[src/rtl/fifo_uart_pkg.sv]
// Shared types and sizing helpers for the FIFO-draining UART transmitter.
package fifo_uart_pkg;

    typedef enum logic [2:0] {
        IDLE,
        FETCH,
        LOAD,
        START,
        DATA,
        PARITY,
        STOP
    } state_t;

    localparam int CLKS_PER_BIT_DEF = 16;
    localparam int CNT_W            = $clog2(CLKS_PER_BIT_DEF);
    localparam int BYTE_CNT_W       = 16;

    // Counter width for an arbitrary bit period; never narrower than one bit.
    function automatic int cnt_width(input int cpb);
        return (cpb > 2) ? $clog2(cpb) : 1;
    endfunction

endpackage

[src/rtl/uart_bit_timer.sv]
// Bit-period counter: runs 0..CLKS_PER_BIT-1 and flags the last cycle of each bit.
// restart holds the count at zero so the first bit of a frame is full length.
module uart_bit_timer #(
    parameter int CLKS_PER_BIT = 16,
    parameter int CNT_W        = 4
) (
    input  logic clk,
    input  logic rst,
    input  logic restart,
    output logic bit_end
);

    localparam logic [CNT_W-1:0] LAST = CNT_W'(CLKS_PER_BIT - 1);

    logic [CNT_W-1:0] r_cnt;

    always_ff @(posedge clk) begin
        if (rst || restart) begin
            r_cnt <= '0;
        end else if (r_cnt == LAST) begin
            r_cnt <= '0;
        end else begin
            r_cnt <= r_cnt + CNT_W'(1);
        end
    end

    assign bit_end = (r_cnt == LAST);

endmodule

[src/rtl/fifo_uart_tx.sv]
// Pops one byte per frame from the FIFO and shifts it out as start/data/parity/stop.
// tx and fifo_re are flop outputs; the next value is decoded from the next state.
module fifo_uart_tx
    import fifo_uart_pkg::*;
#(
    parameter int DATA_WIDTH   = 8,
    parameter int CLKS_PER_BIT = 16,
    parameter int PARITY_EN    = 0,
    parameter int PARITY_ODD   = 0,
    parameter int STOP_BITS    = 1
) (
    input  logic                  clk,
    input  logic                  rst,
    input  logic                  fifo_empty,
    input  logic [DATA_WIDTH-1:0] fifo_r_data,
    output logic                  fifo_re,
    input  logic                  tx_en,
    output logic                  tx,
    output logic                  busy,
    output logic                  frame_done,
    output logic [BYTE_CNT_W-1:0] byte_count
);

    localparam int TMR_W = cnt_width(CLKS_PER_BIT);
    localparam int IDX_W = $clog2(DATA_WIDTH + 1);
    localparam logic [IDX_W-1:0] LAST_DATA = IDX_W'(DATA_WIDTH - 1);
    localparam logic [IDX_W-1:0] LAST_STOP = IDX_W'(STOP_BITS - 1);
    localparam logic             ODD_BIT   = (PARITY_ODD != 0);

    state_t                  r_state, w_state_nxt;
    logic [DATA_WIDTH-1:0]   r_shift, w_shift_nxt;
    logic [IDX_W-1:0]        r_idx, w_idx_nxt;
    logic                    r_par, w_par_nxt;
    logic                    r_tx, w_tx_nxt;
    logic                    r_fifo_re, w_re_nxt;
    logic                    r_frame_done, w_done_nxt;
    logic [BYTE_CNT_W-1:0]   r_byte_count;
    logic                    w_bit_end;
    logic                    w_restart;

    // Timer is held in reset outside the serial states so START gets a full bit.
    assign w_restart = (r_state == IDLE) || (r_state == FETCH) || (r_state == LOAD);

    uart_bit_timer #(
        .CLKS_PER_BIT (CLKS_PER_BIT),
        .CNT_W        (TMR_W)
    ) u_bit_timer (
        .clk     (clk),
        .rst     (rst),
        .restart (w_restart),
        .bit_end (w_bit_end)
    );

    always_comb begin
        w_state_nxt = r_state;
        w_shift_nxt = r_shift;
        w_idx_nxt   = r_idx;
        w_par_nxt   = r_par;
        w_re_nxt    = 1'b0;
        w_done_nxt  = 1'b0;
        case (r_state)
            IDLE: begin
                if (tx_en && !fifo_empty) begin
                    w_state_nxt = FETCH;
                    w_re_nxt    = 1'b1;
                end
            end
            FETCH: w_state_nxt = LOAD;
            LOAD: begin
                w_shift_nxt = fifo_r_data;
                w_par_nxt   = (^fifo_r_data) ^ ODD_BIT;
                w_idx_nxt   = '0;
                w_state_nxt = START;
            end
            START: begin
                if (w_bit_end) w_state_nxt = DATA;
            end
            DATA: begin
                if (w_bit_end) begin
                    w_shift_nxt = r_shift >> 1;
                    if (r_idx == LAST_DATA) begin
                        w_idx_nxt   = '0;
                        w_state_nxt = (PARITY_EN != 0) ? PARITY : STOP;
                    end else begin
                        w_idx_nxt = r_idx + IDX_W'(1);
                    end
                end
            end
            PARITY: begin
                if (w_bit_end) w_state_nxt = STOP;
            end
            STOP: begin
                if (w_bit_end) begin
                    if (r_idx == LAST_STOP) begin
                        w_idx_nxt   = '0;
                        w_done_nxt  = 1'b1;
                        w_state_nxt = IDLE;
                    end else begin
                        w_idx_nxt = r_idx + IDX_W'(1);
                    end
                end
            end
            default: w_state_nxt = IDLE;
        endcase

        case (w_state_nxt)
            START:   w_tx_nxt = 1'b0;
            DATA:    w_tx_nxt = w_shift_nxt[0];
            PARITY:  w_tx_nxt = w_par_nxt;
            default: w_tx_nxt = 1'b1;
        endcase
    end

    always_ff @(posedge clk) begin
        if (rst) begin
            r_state      <= IDLE;
            r_shift      <= '0;
            r_idx        <= '0;
            r_par        <= 1'b0;
            r_tx         <= 1'b1;
            r_fifo_re    <= 1'b0;
            r_frame_done <= 1'b0;
            r_byte_count <= '0;
        end else begin
            r_state      <= w_state_nxt;
            r_shift      <= w_shift_nxt;
            r_idx        <= w_idx_nxt;
            r_par        <= w_par_nxt;
            r_tx         <= w_tx_nxt;
            r_fifo_re    <= w_re_nxt;
            r_frame_done <= w_done_nxt;
            if (w_done_nxt) r_byte_count <= r_byte_count + BYTE_CNT_W'(1);
        end
    end

    assign tx         = r_tx;
    assign fifo_re    = r_fifo_re;
    assign busy       = (r_state != IDLE);
    assign frame_done = r_frame_done;
    assign byte_count = r_byte_count;

endmodule

[config.mk]
export PLATFORM = ihp-sg13g2
export DESIGN_NAME = fifo_uart_tx
export DESIGN_NICKNAME = d
export VERILOG_FILES = /design/src/rtl/fifo_uart_pkg.sv /design/src/rtl/uart_bit_timer.sv /design/src/rtl/fifo_uart_tx.sv
export SDC_FILE = /design/constraint.sdc
export NUM_CORES = 1
export LEC_CHECK = 0
export BUFFER_PORTS_ARGS = -buffer_cell sg13g2_buf_4
export CORE_MARGIN = 25
export CORE_UTILIZATION = 47
export DETAILED_ROUTE_END_ITERATION = 16
export GPL_TIMING_DRIVEN = 0
export PLACE_DENSITY_LB_ADDON = 0.05
export REMOVE_ABC_BUFFERS = 1
export SYNTH_ARGS = -nofsm -noshare
export SYNTH_HDL_FRONTEND = slang
export SYNTH_SLANG_ARGS = --single-unit
[constraint.sdc]
create_clock -name clk -period 1.4 [get_ports clk]
set_input_delay 0.07 -clock clk [delete_from_list [all_inputs] [get_ports clk]]
set_output_delay 0.07 -clock clk [all_outputs]
set_load 0.02 [all_outputs]
==> impl_metrics.tcl, run 1 <==
set metrics [dict create \
    outcome "complete, no violations" \
    finalWeightedCongestion 0.4936 \
    die-area_um2 19330 \
    dp_hpwl_um 5127 \
    regArea_um2 1912 \
    reg2reg_slack_ns 0.11 \
    post-place-cells 300 \
    path_cells "buf_1 > inv_1 > nor3_2 > buf_2 > nand4_1 > xor2_1 > nor2_1" \
    r2r-start "r_state[2]$_SDFF_PP0_" \
    final-hold-violation-count 0 \
    cts_tree "built" \
    worst_path_largest_cell_delay_ns 0.19 \
    power.leakage_nw 202.7 \
    worst_setup_path_end_kind "flop" \
    cp_max_fo 8 \
    max_clock_freq_ghz 0.7737 \
    timing.critical_path.from_type "flop" \
    gr-total-overflow 0 \
    floorplan.initialDensity 0.4853 \
    crit-reg2reg-capture "byte_count[6]$_SDFFE_PP0P_" \
    netlist.top_cell.by_area "sg13g2_dfrbpq_1" \
    timing.hold.worst.start "fifo_r_data[7]" \
    route.detailed.wl_per_inst_um 20.90 \
    min_period_over_period 0.9232 \
    timing_max_transition_violations_final 0 \
    placed_cell_area_um2 4469 \
    io_buffer_count 31 \
    total_power_mw 2.175 \
    global_route_wire_length_before_repair_um 10890 \
    worst_path_max_delay_cell "sg13g2_nor3_2" \
    synth_compound_gate_area_share 0.09923 \
    max-clock-path-buffers 2 \
    power.density_cell_area_nw_per_um2 459.7 \
    cts_buffers 9 \
    dieHeight_um 139.0 \
    drtAntennaViolNets 0 \
    core_um2 7679 \
    ff2ff_path_depth 7 \
    report.final.setup_viol 0 \
    h-tree-depth 3 \
    clock-sinks 39 \
    max-cap-violations 0 \
    cp_data_arrival_time_ns 1.40 \
    detailroute.via_count 1752 \
    worst_clk_skew_ns 0.004208 \
    design.final.nets 332 \
    grt_usage 0.05031 \
    grt_start_max_net_pins 9 \
    clock_tree.root_cell "sg13g2_buf_4" \
    critical_path_required_ns 1.51 \
    post_synthesis_instance_area_um2 3727 \
    netlist.area_leader.share 0.5127 \
    path_clk_slew_ns 0.04 \
    area.growth.synth_to_final_pct 26.92 \
    timing_worst_setup_path_type "flop to flop" \
    multi_input_area_um2 1657 \
    setup_repair_after_global_routing_missed_its_margin "false" \
    synth.area.top_cells "sg13g2_dfrbpq_1, sg13g2_xnor2_1, sg13g2_nor2_1, sg13g2_a21oi_1, sg13g2_nand2_1" \
    antenna_found_initial 0 \
    vias_in_the_first_global_route 1753 \
    worst_slack_ns 0.1075 \
    yosys.area_share.simple 0.2449 \
    routed_wl_um 6667 \
    preCtsSetupSlack_ns -0.1067 \
    post_synthesis_share_of_cell_area_spent_on_xor_and_xnor_gates 0.09349 \
    layout-drive-gt1-share 0.1755 \
    critical_path_buf_inv_count 3 \
    dr.first_iter.drc_count 93 \
    yosysWarningCount 1 \
    final_cells 319 \
    synth.distinct_cells 28 \
    largest_family_of_logic_cells_by_synthesized_area "simple AND/OR/NAND/NOR gates" \
    worst_skew_pair.late_latency_ns 0.23 \
    peak_vdd_ir_uv 5834 \
    post_synth_mux_area_share 0.004869 \
    final_design_area_no_fill_um2 4730 \
    fanout_violations 0 \
    critPathTopFamily "buffers and inverters" \
    diodes 0 \
    vias_per_cell 5.492 \
    utilization 0.6160 \
    netlist_instances 226 \
    taps 0 \
    hold_path.class "input pin to flop" \
    yosysSeqAreaShare 0.5127 \
    number_of_remaining_drc_errors 0 \
    floorplan.die.width_um 139.0 \
    worst_hold_path.endpoint "r_shift[7]$_SDFFE_PP0P_" \
    timing.max_slew.rel_slack 0.9196 \
    placement_rows 23 \
    fillers 437 \
    timing.hold.worst_path_depth 3 \
    synthesized_flop_and_latch_total 39 \
    boundaryPins 32 \
    syn-mean-instance-area_um2 16.49 \
    timing.final.crit_period_ns 1.292 \
    first_pass_iters 4 \
    worstMarginPinSlew_ns 0.2016 \
]
-- what timing repair did --
item	4_1_cts	5_1_grt
hold buffers	0	0
setup buffers	3	6
gates resized for setup	5	9
pin swaps	2	4
endpoints found under the setup margin	19	18
hold endpoints to repair	0	0
-- cell usage in the layout, fill, tap and decap left out --
| cell | instances |
|---|---|
| sg13g2_a21o_1 | 2 |
| sg13g2_a21oi_1 | 18 |
| sg13g2_a22oi_1 | 10 |
| sg13g2_and2_1 | 5 |
| sg13g2_and3_1 | 2 |
| sg13g2_and4_1 | 3 |
| sg13g2_buf_1 | 15 |
| sg13g2_buf_2 | 4 |
| sg13g2_buf_4 | 46 |
| sg13g2_dfrbpq_1 | 38 |
| sg13g2_dfrbpq_2 | 1 |
| sg13g2_inv_1 | 12 |
| sg13g2_mux2_1 | 1 |
| sg13g2_nand2_1 | 22 |
| sg13g2_nand2b_1 | 1 |
| sg13g2_nand3_1 | 10 |
| sg13g2_nand4_1 | 11 |
| sg13g2_nor2_1 | 26 |
| sg13g2_nor2_2 | 1 |
| sg13g2_nor2b_1 | 3 |
| sg13g2_nor2b_2 | 1 |
| sg13g2_nor3_1 | 9 |
| sg13g2_nor3_2 | 1 |
| sg13g2_nor4_1 | 1 |
| sg13g2_nor4_2 | 2 |
| sg13g2_o21ai_1 | 8 |
| sg13g2_or2_1 | 1 |
| sg13g2_or3_1 | 2 |
| sg13g2_tiehi | 39 |
| sg13g2_xnor2_1 | 14 |
| sg13g2_xor2_1 | 10 |
-- flip-flops by register name, indices dropped and copies added, names as in the netlist --
signal and count:
fifo_re 1, frame_done 1, r_idx 4, r_state 3, r_shift 8, tx 1, u_bit_timer.r_cnt 4, byte_count 16
r_par 1
-- per-layer routing --
metal	vias to the layer above	wire [um]	share of wire	global-route usage
Metal2	763	3540	0.53	0.1298
Metal3	38	2942	0.44	0.07734
Metal1	951	-	-	-
Metal4	0	184	0.028	0
Metal5	-	0	0	0
-- how the worst max path moves through the flow --
stage          slack (ns)                       startpoint                     endpoint  cells after the start
3_3_place_gp        -0.19  u_bit_timer.r_cnt[0]$_SDFF_PP0_      r_shift[6]$_SDFFE_PP0P_                      5
2_1_floorplan        0.12  u_bit_timer.r_cnt[1]$_SDFF_PP0_  byte_count[11]$_SDFFE_PP0P_                      5
3_5_place_dp        -0.11  u_bit_timer.r_cnt[0]$_SDFF_PP0_  byte_count[15]$_SDFFE_PP0P_                      7
5_1_grt             0.008            r_state[2]$_SDFF_PP0_      r_shift[3]$_SDFFE_PP0P_                      7
6_report             0.11            r_state[2]$_SDFF_PP0_   byte_count[6]$_SDFFE_PP0P_                      7
4_1_cts              0.01            r_state[2]$_SDFF_PP0_   byte_count[9]$_SDFFE_PP0P_                      6
-- cells by family after synthesis --
family / count (synthesis)
AO/OA/AOI/OAI: 38
XOR/XNOR: 24
buffers and inverters: 22
flip-flops: 39
multiplexers: 1
other: 1
AND/OR/NAND/NOR: 101
-- power breakdown --
part           total [mW]  internal [mW]  switching [mW]
Clock               0.499          0.238           0.262
Sequential           1.54           1.53         0.00715
Combinational       0.140         0.0603          0.0794
Total                2.17           1.83           0.348
-- through the flow --
step / setup TNS [ns] / hold slack (ns)
2_1_floorplan: 0 / 0.1227
6_report: 0 / 0.02692
4_1_cts: 0 / 0.02615
3_5_place_dp: -0.6727 / 0.2749
3_3_place_gp: -1.570 / 0.2658
5_1_grt: 0 / 0.01565
-- Yosys cell counts --
library cell and n:
sg13g2_nor3_2 1, sg13g2_buf_2 2, sg13g2_nor4_2 2, sg13g2_nand3_1 10
sg13g2_nor4_1 1, sg13g2_buf_8 1, sg13g2_nor2b_1 4, sg13g2_dfrbpq_1 39
sg13g2_and2_1 5, sg13g2_nand2_1 22, sg13g2_mux2_1 1, sg13g2_and3_1 2
sg13g2_nor3_1 9, sg13g2_inv_1 11, sg13g2_a21oi_1 18, sg13g2_a21o_1 2
sg13g2_nor2_1 27, sg13g2_nand2b_1 1, sg13g2_and4_1 3, sg13g2_or2_1 1
sg13g2_xor2_1 10, sg13g2_xnor2_1 14, sg13g2_a22oi_1 10, sg13g2_nand4_1 11
sg13g2_or3_1 2, sg13g2_buf_1 8, sg13g2_tiehi 1, sg13g2_o21ai_1 8
-- worst min-delay path, stage by stage --
cell,delay (ns)
sg13g2_buf_4,0.06
sg13g2_a21oi_1,0.07
sg13g2_nor2_1,0.03
-- final cells by class --
cell class | count | area share
Sequential cell | 39 | 0.4043
Clock inverter | 1 | 0.001151
Multi-Input combinational cell | 164 | 0.3502
Inverter | 11 | 0.01266
Tie cell | 39 | 0.05984
Clock buffer | 9 | 0.02762
Timing Repair Buffer | 56 | 0.1442
Note: power is estimated with default switching activity, not from simulation.
==> run 2: changes to the inputs <==
CELL_PAD_IN_SITES_DETAIL_PLACEMENT = 1   (was unset)
CELL_PAD_IN_SITES_GLOBAL_PLACEMENT = 1   (was unset)
CORE_UTILIZATION = 45   (was 47)
SLEW_MARGIN = 10   (was unset)
==> impl_metrics.tcl, run 2 (synthesized netlist as in run 1, its figures left out) <==
set metrics [dict create \
    outcome "complete, no violations" \
    antenna_found_initial 0 \
    worst_path_max_delay_cell "sg13g2_dfrbpq_2" \
    commonest_non_fill_non_tap_cells_in_the_layout "sg13g2_buf_4, sg13g2_tiehi, sg13g2_dfrbpq_1" \
    vias_in_the_first_global_route 1808 \
    critical_path_required_ns 1.50 \
    tns_ns 0 \
    power_share_of_the_combinational_group 0.067 \
    fanout_violations 0 \
    taps 0 \
    critical_path.most_common_cell "sg13g2_buf_8" \
    worst_path_largest_cell_delay_ns 0.21 \
    timing_worst_setup_path_type "flop to flop" \
    layout-drive-gt1-share 0.1908 \
    power.share.switching 0.1602 \
    r2r-start "u_bit_timer.r_cnt[2]$_SDFF_PP0_" \
    detailroute.via_count 1786 \
    post-place-cells 299 \
    timing.hold.worst.start "tx_en" \
    max-cap-violations 0 \
    path_clk_slew_ns 0.04 \
    cts_tree "built" \
    io_buffer_count 31 \
    power_frac_seq 0.706 \
    grt_start_max_net_pins 9 \
    critical_path_buf_inv_count 3 \
    floorplan.initialDensity 0.4750 \
    area.growth.synth_to_final_pct 28.82 \
    timing.final.crit_period_ns 1.315 \
    dr.first_iter.drc_count 110 \
    peak_vdd_ir_uv 2666 \
    share_clk_of_total_power 0.226 \
    reg2reg_slack_ns 0.08 \
    clock-sinks 39 \
    global_route_wire_length_before_repair_um 11820 \
    drtAntennaViolNets 0 \
    h-tree-depth 3 \
    worst_skew_pair.late_latency_ns 0.23 \
    dieHeight_um 141.0 \
    finalWeightedCongestion 0.4878 \
    regArea_um2 1918 \
    final_cells 325 \
    worst_hold_path.endpoint "fifo_re$_SDFF_PP0_" \
    hold_path.class "input pin to flop" \
    power.density_cell_area_nw_per_um2 453.6 \
    timing.critical_path.from_type "flop" \
    route.detailed.wl_per_inst_um 23.46 \
    diodes 0 \
    multi_input_area_um2 1658 \
    floorplan.die.width_um 141.0 \
    placement_rows 23 \
    internal_power_mw 1.829 \
    routed_wl_um 7626 \
    max_clock_freq_ghz 0.7602 \
    worst_clk_skew_ns 0.01098 \
    cts_hold_buf 0 \
    grt_usage 0.05414 \
    fillers 533 \
    vias_per_cell 5.495 \
    min_period_over_period 0.9396 \
    critPathTopFamily "simple AND/OR/NAND/NOR gates" \
    timing_max_transition_violations_final 0 \
    die-area_um2 19880 \
    p_sw_uw 348.8 \
    power.leakage_nw 183.3 \
    dp_hpwl_um 5712 \
    commonest_non_fill_non_tap_cell_in_the_layout "sg13g2_buf_4" \
    cp_max_fo 8 \
    final-hold-violation-count 0 \
    max-clock-path-buffers 2 \
    hold_slack_ns 0.02364 \
    ff2ff_path_depth 8 \
    timing.max_slew.rel_slack 0.9008 \
    cp_data_arrival_time_ns 1.42 \
    cts_buffers 9 \
    worst_setup_path_end_kind "flop" \
    utilization 0.6119 \
    boundaryPins 32 \
    report.final.setup_viol 0 \
    path_cells "and4_1 > buf_8 > and4_2 > buf_8 > nand3_1 > buf_2 > o21ai_1 > a21oi_1" \
    clock_tree.root_cell "sg13g2_buf_4" \
    worstMarginPinSlew_ns 0.2487 \
    number_of_remaining_drc_errors 0 \
    largest_reg_flops 16 \
    crit-reg2reg-capture "byte_count[11]$_SDFFE_PP0P_" \
    core_um2 7845 \
    timing.hold.worst_path_depth 3 \
    gr-total-overflow 0 \
    first_pass_iters 4 \
    design.final.nets 338 \
]
==> run 2: changes by cell type in the layout (fill, tap and decap cells not counted) <==
| cell | delta |
|---|---|
| sg13g2_and4_1 | -1 |
| sg13g2_dfrbpq_1 | -3 |
| sg13g2_inv_1 | -2 |
| sg13g2_inv_2 | +2 |
| sg13g2_dfrbpq_2 | +3 |
| sg13g2_buf_1 | +6 |
| sg13g2_and4_2 | +1 |
| sg13g2_buf_8 | +3 |
| sg13g2_buf_2 | +2 |
| sg13g2_buf_4 | -5 |
==> run 2: per-layer routing <==
layer	wire length (um)	share of wire	track usage
Metal3	2981	0.39	0.07501
Metal4	70	0.0092	0
Metal2	4574	0.60	0.1507
Metal5	0	0	0
==> run 2: worst max path at each step <==
| stage | from | end | slack, ns | cells past startpoint |
|---|---|---|---|---|
| detailed placement | u_bit_timer.r_cnt[0]$_SDFF_PP0_ | byte_count[11]$_SDFFE_PP0P_ | -0.28 | 7 |
| global route | u_bit_timer.r_cnt[2]$_SDFF_PP0_ | byte_count[11]$_SDFFE_PP0P_ | -0.0009 | 8 |
| CTS | u_bit_timer.r_cnt[2]$_SDFF_PP0_ | byte_count[11]$_SDFFE_PP0P_ | 0.008 | 8 |
| global placement | u_bit_timer.r_cnt[0]$_SDFF_PP0_ | r_shift[4]$_SDFFE_PP0P_ | -0.23 | 5 |
| finish | u_bit_timer.r_cnt[2]$_SDFF_PP0_ | byte_count[11]$_SDFFE_PP0P_ | 0.08 | 8 |
| floorplan | u_bit_timer.r_cnt[1]$_SDFF_PP0_ | byte_count[11]$_SDFFE_PP0P_ | 0.12 | 5 |
==> run 2: per-stage QoR <==
step	power (mW)	worst slack, ns	instance area (um2)
CTS	2.182	0.008296	4694
global placement	1.679	-0.2287	4353
detailed placement	1.691	-0.2810	4462
global route	2.254	-0.0009331	4801
floorplan	1.626	0.1188	3903
finish	2.178	0.08454	4801
==> run 2: power by group through the flow <==
stage	clock (mW)	combinational (mW)	sequential, mW
after floorplan	0	0.0684	1.56
after global placement	0	0.118	1.56
after detailed placement	0	0.135	1.56
after CTS	0.508	0.137	1.54
after global routing	0.554	0.162	1.54
final	0.493	0.146	1.54
==> run 2: final cells by class <==
type | instances | share of cell area
clock buffer | 9 | 0.02721
clock inverter | 1 | 0.001134
inverter | 11 | 0.01323
multi-input combinational | 164 | 0.3454
sequential | 39 | 0.3995
tie | 39 | 0.05896
timing repair buffer | 62 | 0.1546
==> run 2: what timing repair did <==
action / 4_1_cts / 5_1_grt
setup buffers: 8 / 8
endpoints found under the setup margin: 19 / 15
pin swaps: 3 / 4
gates resized for setup: 10 / 13
==> run 2: worst min-delay path: stages <==
cell,delay (ns)
sg13g2_buf_4,0.06
sg13g2_nand4_1,0.05
sg13g2_nor2_1,0.04
==> run 3: changes to the inputs <==
CORE_UTILIZATION = 40   (was 45)
==> impl_metrics.tcl, run 3 (synthesized netlist as in run 1, its figures left out) <==
set metrics [dict create \
    outcome "complete, no violations" \
    share_clk_of_total_power 0.229 \
    grt_usage 0.04727 \
    global_route_wire_length_before_repair_um 11480 \
    power.density_cell_area_nw_per_um2 450.0 \
    dieHeight_um 146.5 \
    commonest_non_fill_non_tap_cell_in_the_layout "sg13g2_buf_4" \
    diodes 0 \
    worstSetupStartpoint "u_bit_timer.r_cnt[2]$_SDFF_PP0_" \
    layout-drive-gt1-share 0.1818 \
    final-hold-violation-count 0 \
    first_pass_iters 4 \
    critical_path_required_ns 1.50 \
    r2r-start "u_bit_timer.r_cnt[2]$_SDFF_PP0_" \
    report.final.setup_viol 0 \
    largest_reg_flops 16 \
    io_buffer_count 31 \
    vias_per_cell 5.321 \
    clock-sinks 39 \
    max-clock-path-buffers 2 \
    number_of_remaining_drc_errors 0 \
    boundaryPins 32 \
    route.detailed.wl_per_inst_um 21.65 \
    detailroute.via_count 1756 \
    cp_max_fo 8 \
    power.leakage_nw 257.9 \
    utilization 0.5338 \
    taps 0 \
    critical_path_buf_inv_count 3 \
    timing.critical_path.from_type "flop" \
    dp_hpwl_um 5423 \
    dr.first_iter.drc_count 131 \
    cp_data_arrival_time_ns 1.42 \
    timing.max_slew.rel_slack 0.9099 \
    ff2ff_path_depth 8 \
    max-cap-violations 0 \
    cts_buffers 9 \
    timing_max_transition_violations_final 0 \
    cts_tree "built" \
    worst_skew_pair.late_latency_ns 0.23 \
    clock_tree.root_cell "sg13g2_buf_4" \
    design.final.nets 343 \
    placement_rows 25 \
    routed_wl_um 7143 \
    critPathTopFamily "simple AND/OR/NAND/NOR gates" \
    path_cells "and4_2 > buf_8 > and4_1 > buf_8 > buf_1 > nand4_1 > xor2_1 > nor2_1" \
    worst_slack_ns 0.08037 \
    gr-total-overflow 0 \
    worstMarginPinSlew_ns 0.2259 \
    power_share_of_the_combinational_group 0.065 \
    min_period_over_period 0.9426 \
    grt_start_max_net_pins 9 \
    fillers 627 \
    preCtsSetupSlack_ns -0.2917 \
    internal_power_mw 1.828 \
    power.share.switching 0.1611 \
    die-area_um2 21470 \
    antenna_found_initial 0 \
    fanout_violations 0 \
    timing.hold.worst.start "fifo_r_data[7]" \
    power_frac_seq 0.706 \
    core_um2 9072 \
    timing.hold.worst_path_depth 3 \
    worst_path_largest_cell_delay_ns 0.21 \
    area.growth.synth_to_final_pct 29.94 \
    finalWeightedCongestion 0.4982 \
    path_clk_slew_ns 0.04 \
    drtAntennaViolNets 0 \
    h-tree-depth 3 \
    vias_in_the_first_global_route 1843 \
    max_clock_freq_ghz 0.7578 \
    critical_path.most_common_cell "sg13g2_buf_8" \
    hold_path.class "input pin to flop" \
    p_sw_uw 351.0 \
    floorplan.die.width_um 146.5 \
    worst_path_max_delay_cell "sg13g2_dfrbpq_2" \
    tns_ns 0 \
    timing_worst_setup_path_type "flop to flop" \
    path_depth 8 \
    peak_vdd_ir_uv 3885 \
    floorplan.initialDensity 0.4108 \
    worst_clk_skew_ns 0.004127 \
    commonest_non_fill_non_tap_cells_in_the_layout "sg13g2_buf_4, sg13g2_tiehi, sg13g2_dfrbpq_1" \
    timing.final.crit_period_ns 1.320 \
    worst_setup_path_end_kind "flop" \
    cts_hold_buf 0 \
]
## run 3: per-layer routing
metal   global-route usage  part of all wire  vias up  routed length [um]
Metal4                   0            0.0060        0                  43
Metal1                   -                 -      978                   -
Metal5                   0                 0        -                   0
Metal2              0.1180              0.57      762                4063
Metal3             0.07579              0.42       16                3035
## run 3: final timing paths
path | end | slack, ns
max reg2reg | byte_count[6]$_SDFFE_PP0P_ | 0.08
min | r_shift[7]$_SDFFE_PP0P_ | 0.03
min reg2reg | u_bit_timer.r_cnt[0]$_SDFF_PP0_ | 0.28
max | byte_count[6]$_SDFFE_PP0P_ | 0.08
## run 3: repair_timing
action                                  in CTS  in global routing
gates resized for setup                      9                 13
endpoints found under the setup margin      18                 14
setup buffers                                4                 16
endpoints found under the hold margin        0                  0
pin swaps                                    4                  4
## run 3: power by group through the flow
stage / logic (mW) / registers (mW) / clock network (mW)
floorplan: 0.0684 / 1.56 / 0
global placement: 0.119 / 1.56 / 0
detailed placement: 0.134 / 1.56 / 0
CTS: 0.136 / 1.54 / 0.517
global route: 0.160 / 1.54 / 0.569
finish: 0.141 / 1.54 / 0.500
## run 3: through the flow
stage / hold slack [ns] / instance area [um2] / cells / power, mW
after floorplan: 0.1227 / 3903 / 253 / 1.626
after global placement: 0.2694 / 4353 / 284 / 1.679
after detailed placement: 0.2669 / 4469 / 300 / 1.689
after CTS: 0.02444 / 4665 / 314 / 2.189
after global routing: 0.01450 / 4843 / 330 / 2.266
final: 0.02993 / 4843 / 330 / 2.179
## run 3: final cells by class
| class | count | area [um2] | share of cell area |
|---|---|---|---|
| Multi-Input combinational cell | 164 | 1655 | 0.3417 |
| Tie cell | 39 | 283.0 | 0.05845 |
| Sequential cell | 39 | 1923 | 0.3972 |
| Inverter | 11 | 61.69 | 0.01274 |
| Clock buffer | 9 | 130.6 | 0.02698 |
| Clock inverter | 1 | 5.443 | 0.001124 |
| Timing Repair Buffer | 67 | 783.8 | 0.1619 |
## run 3: tightest hold or removal path, delay by kind of cell
kind / cells / cell delay [ns]
buf+inv: 1 / 0.06
simple gates: 1 / 0.03
compound gates: 1 / 0.06
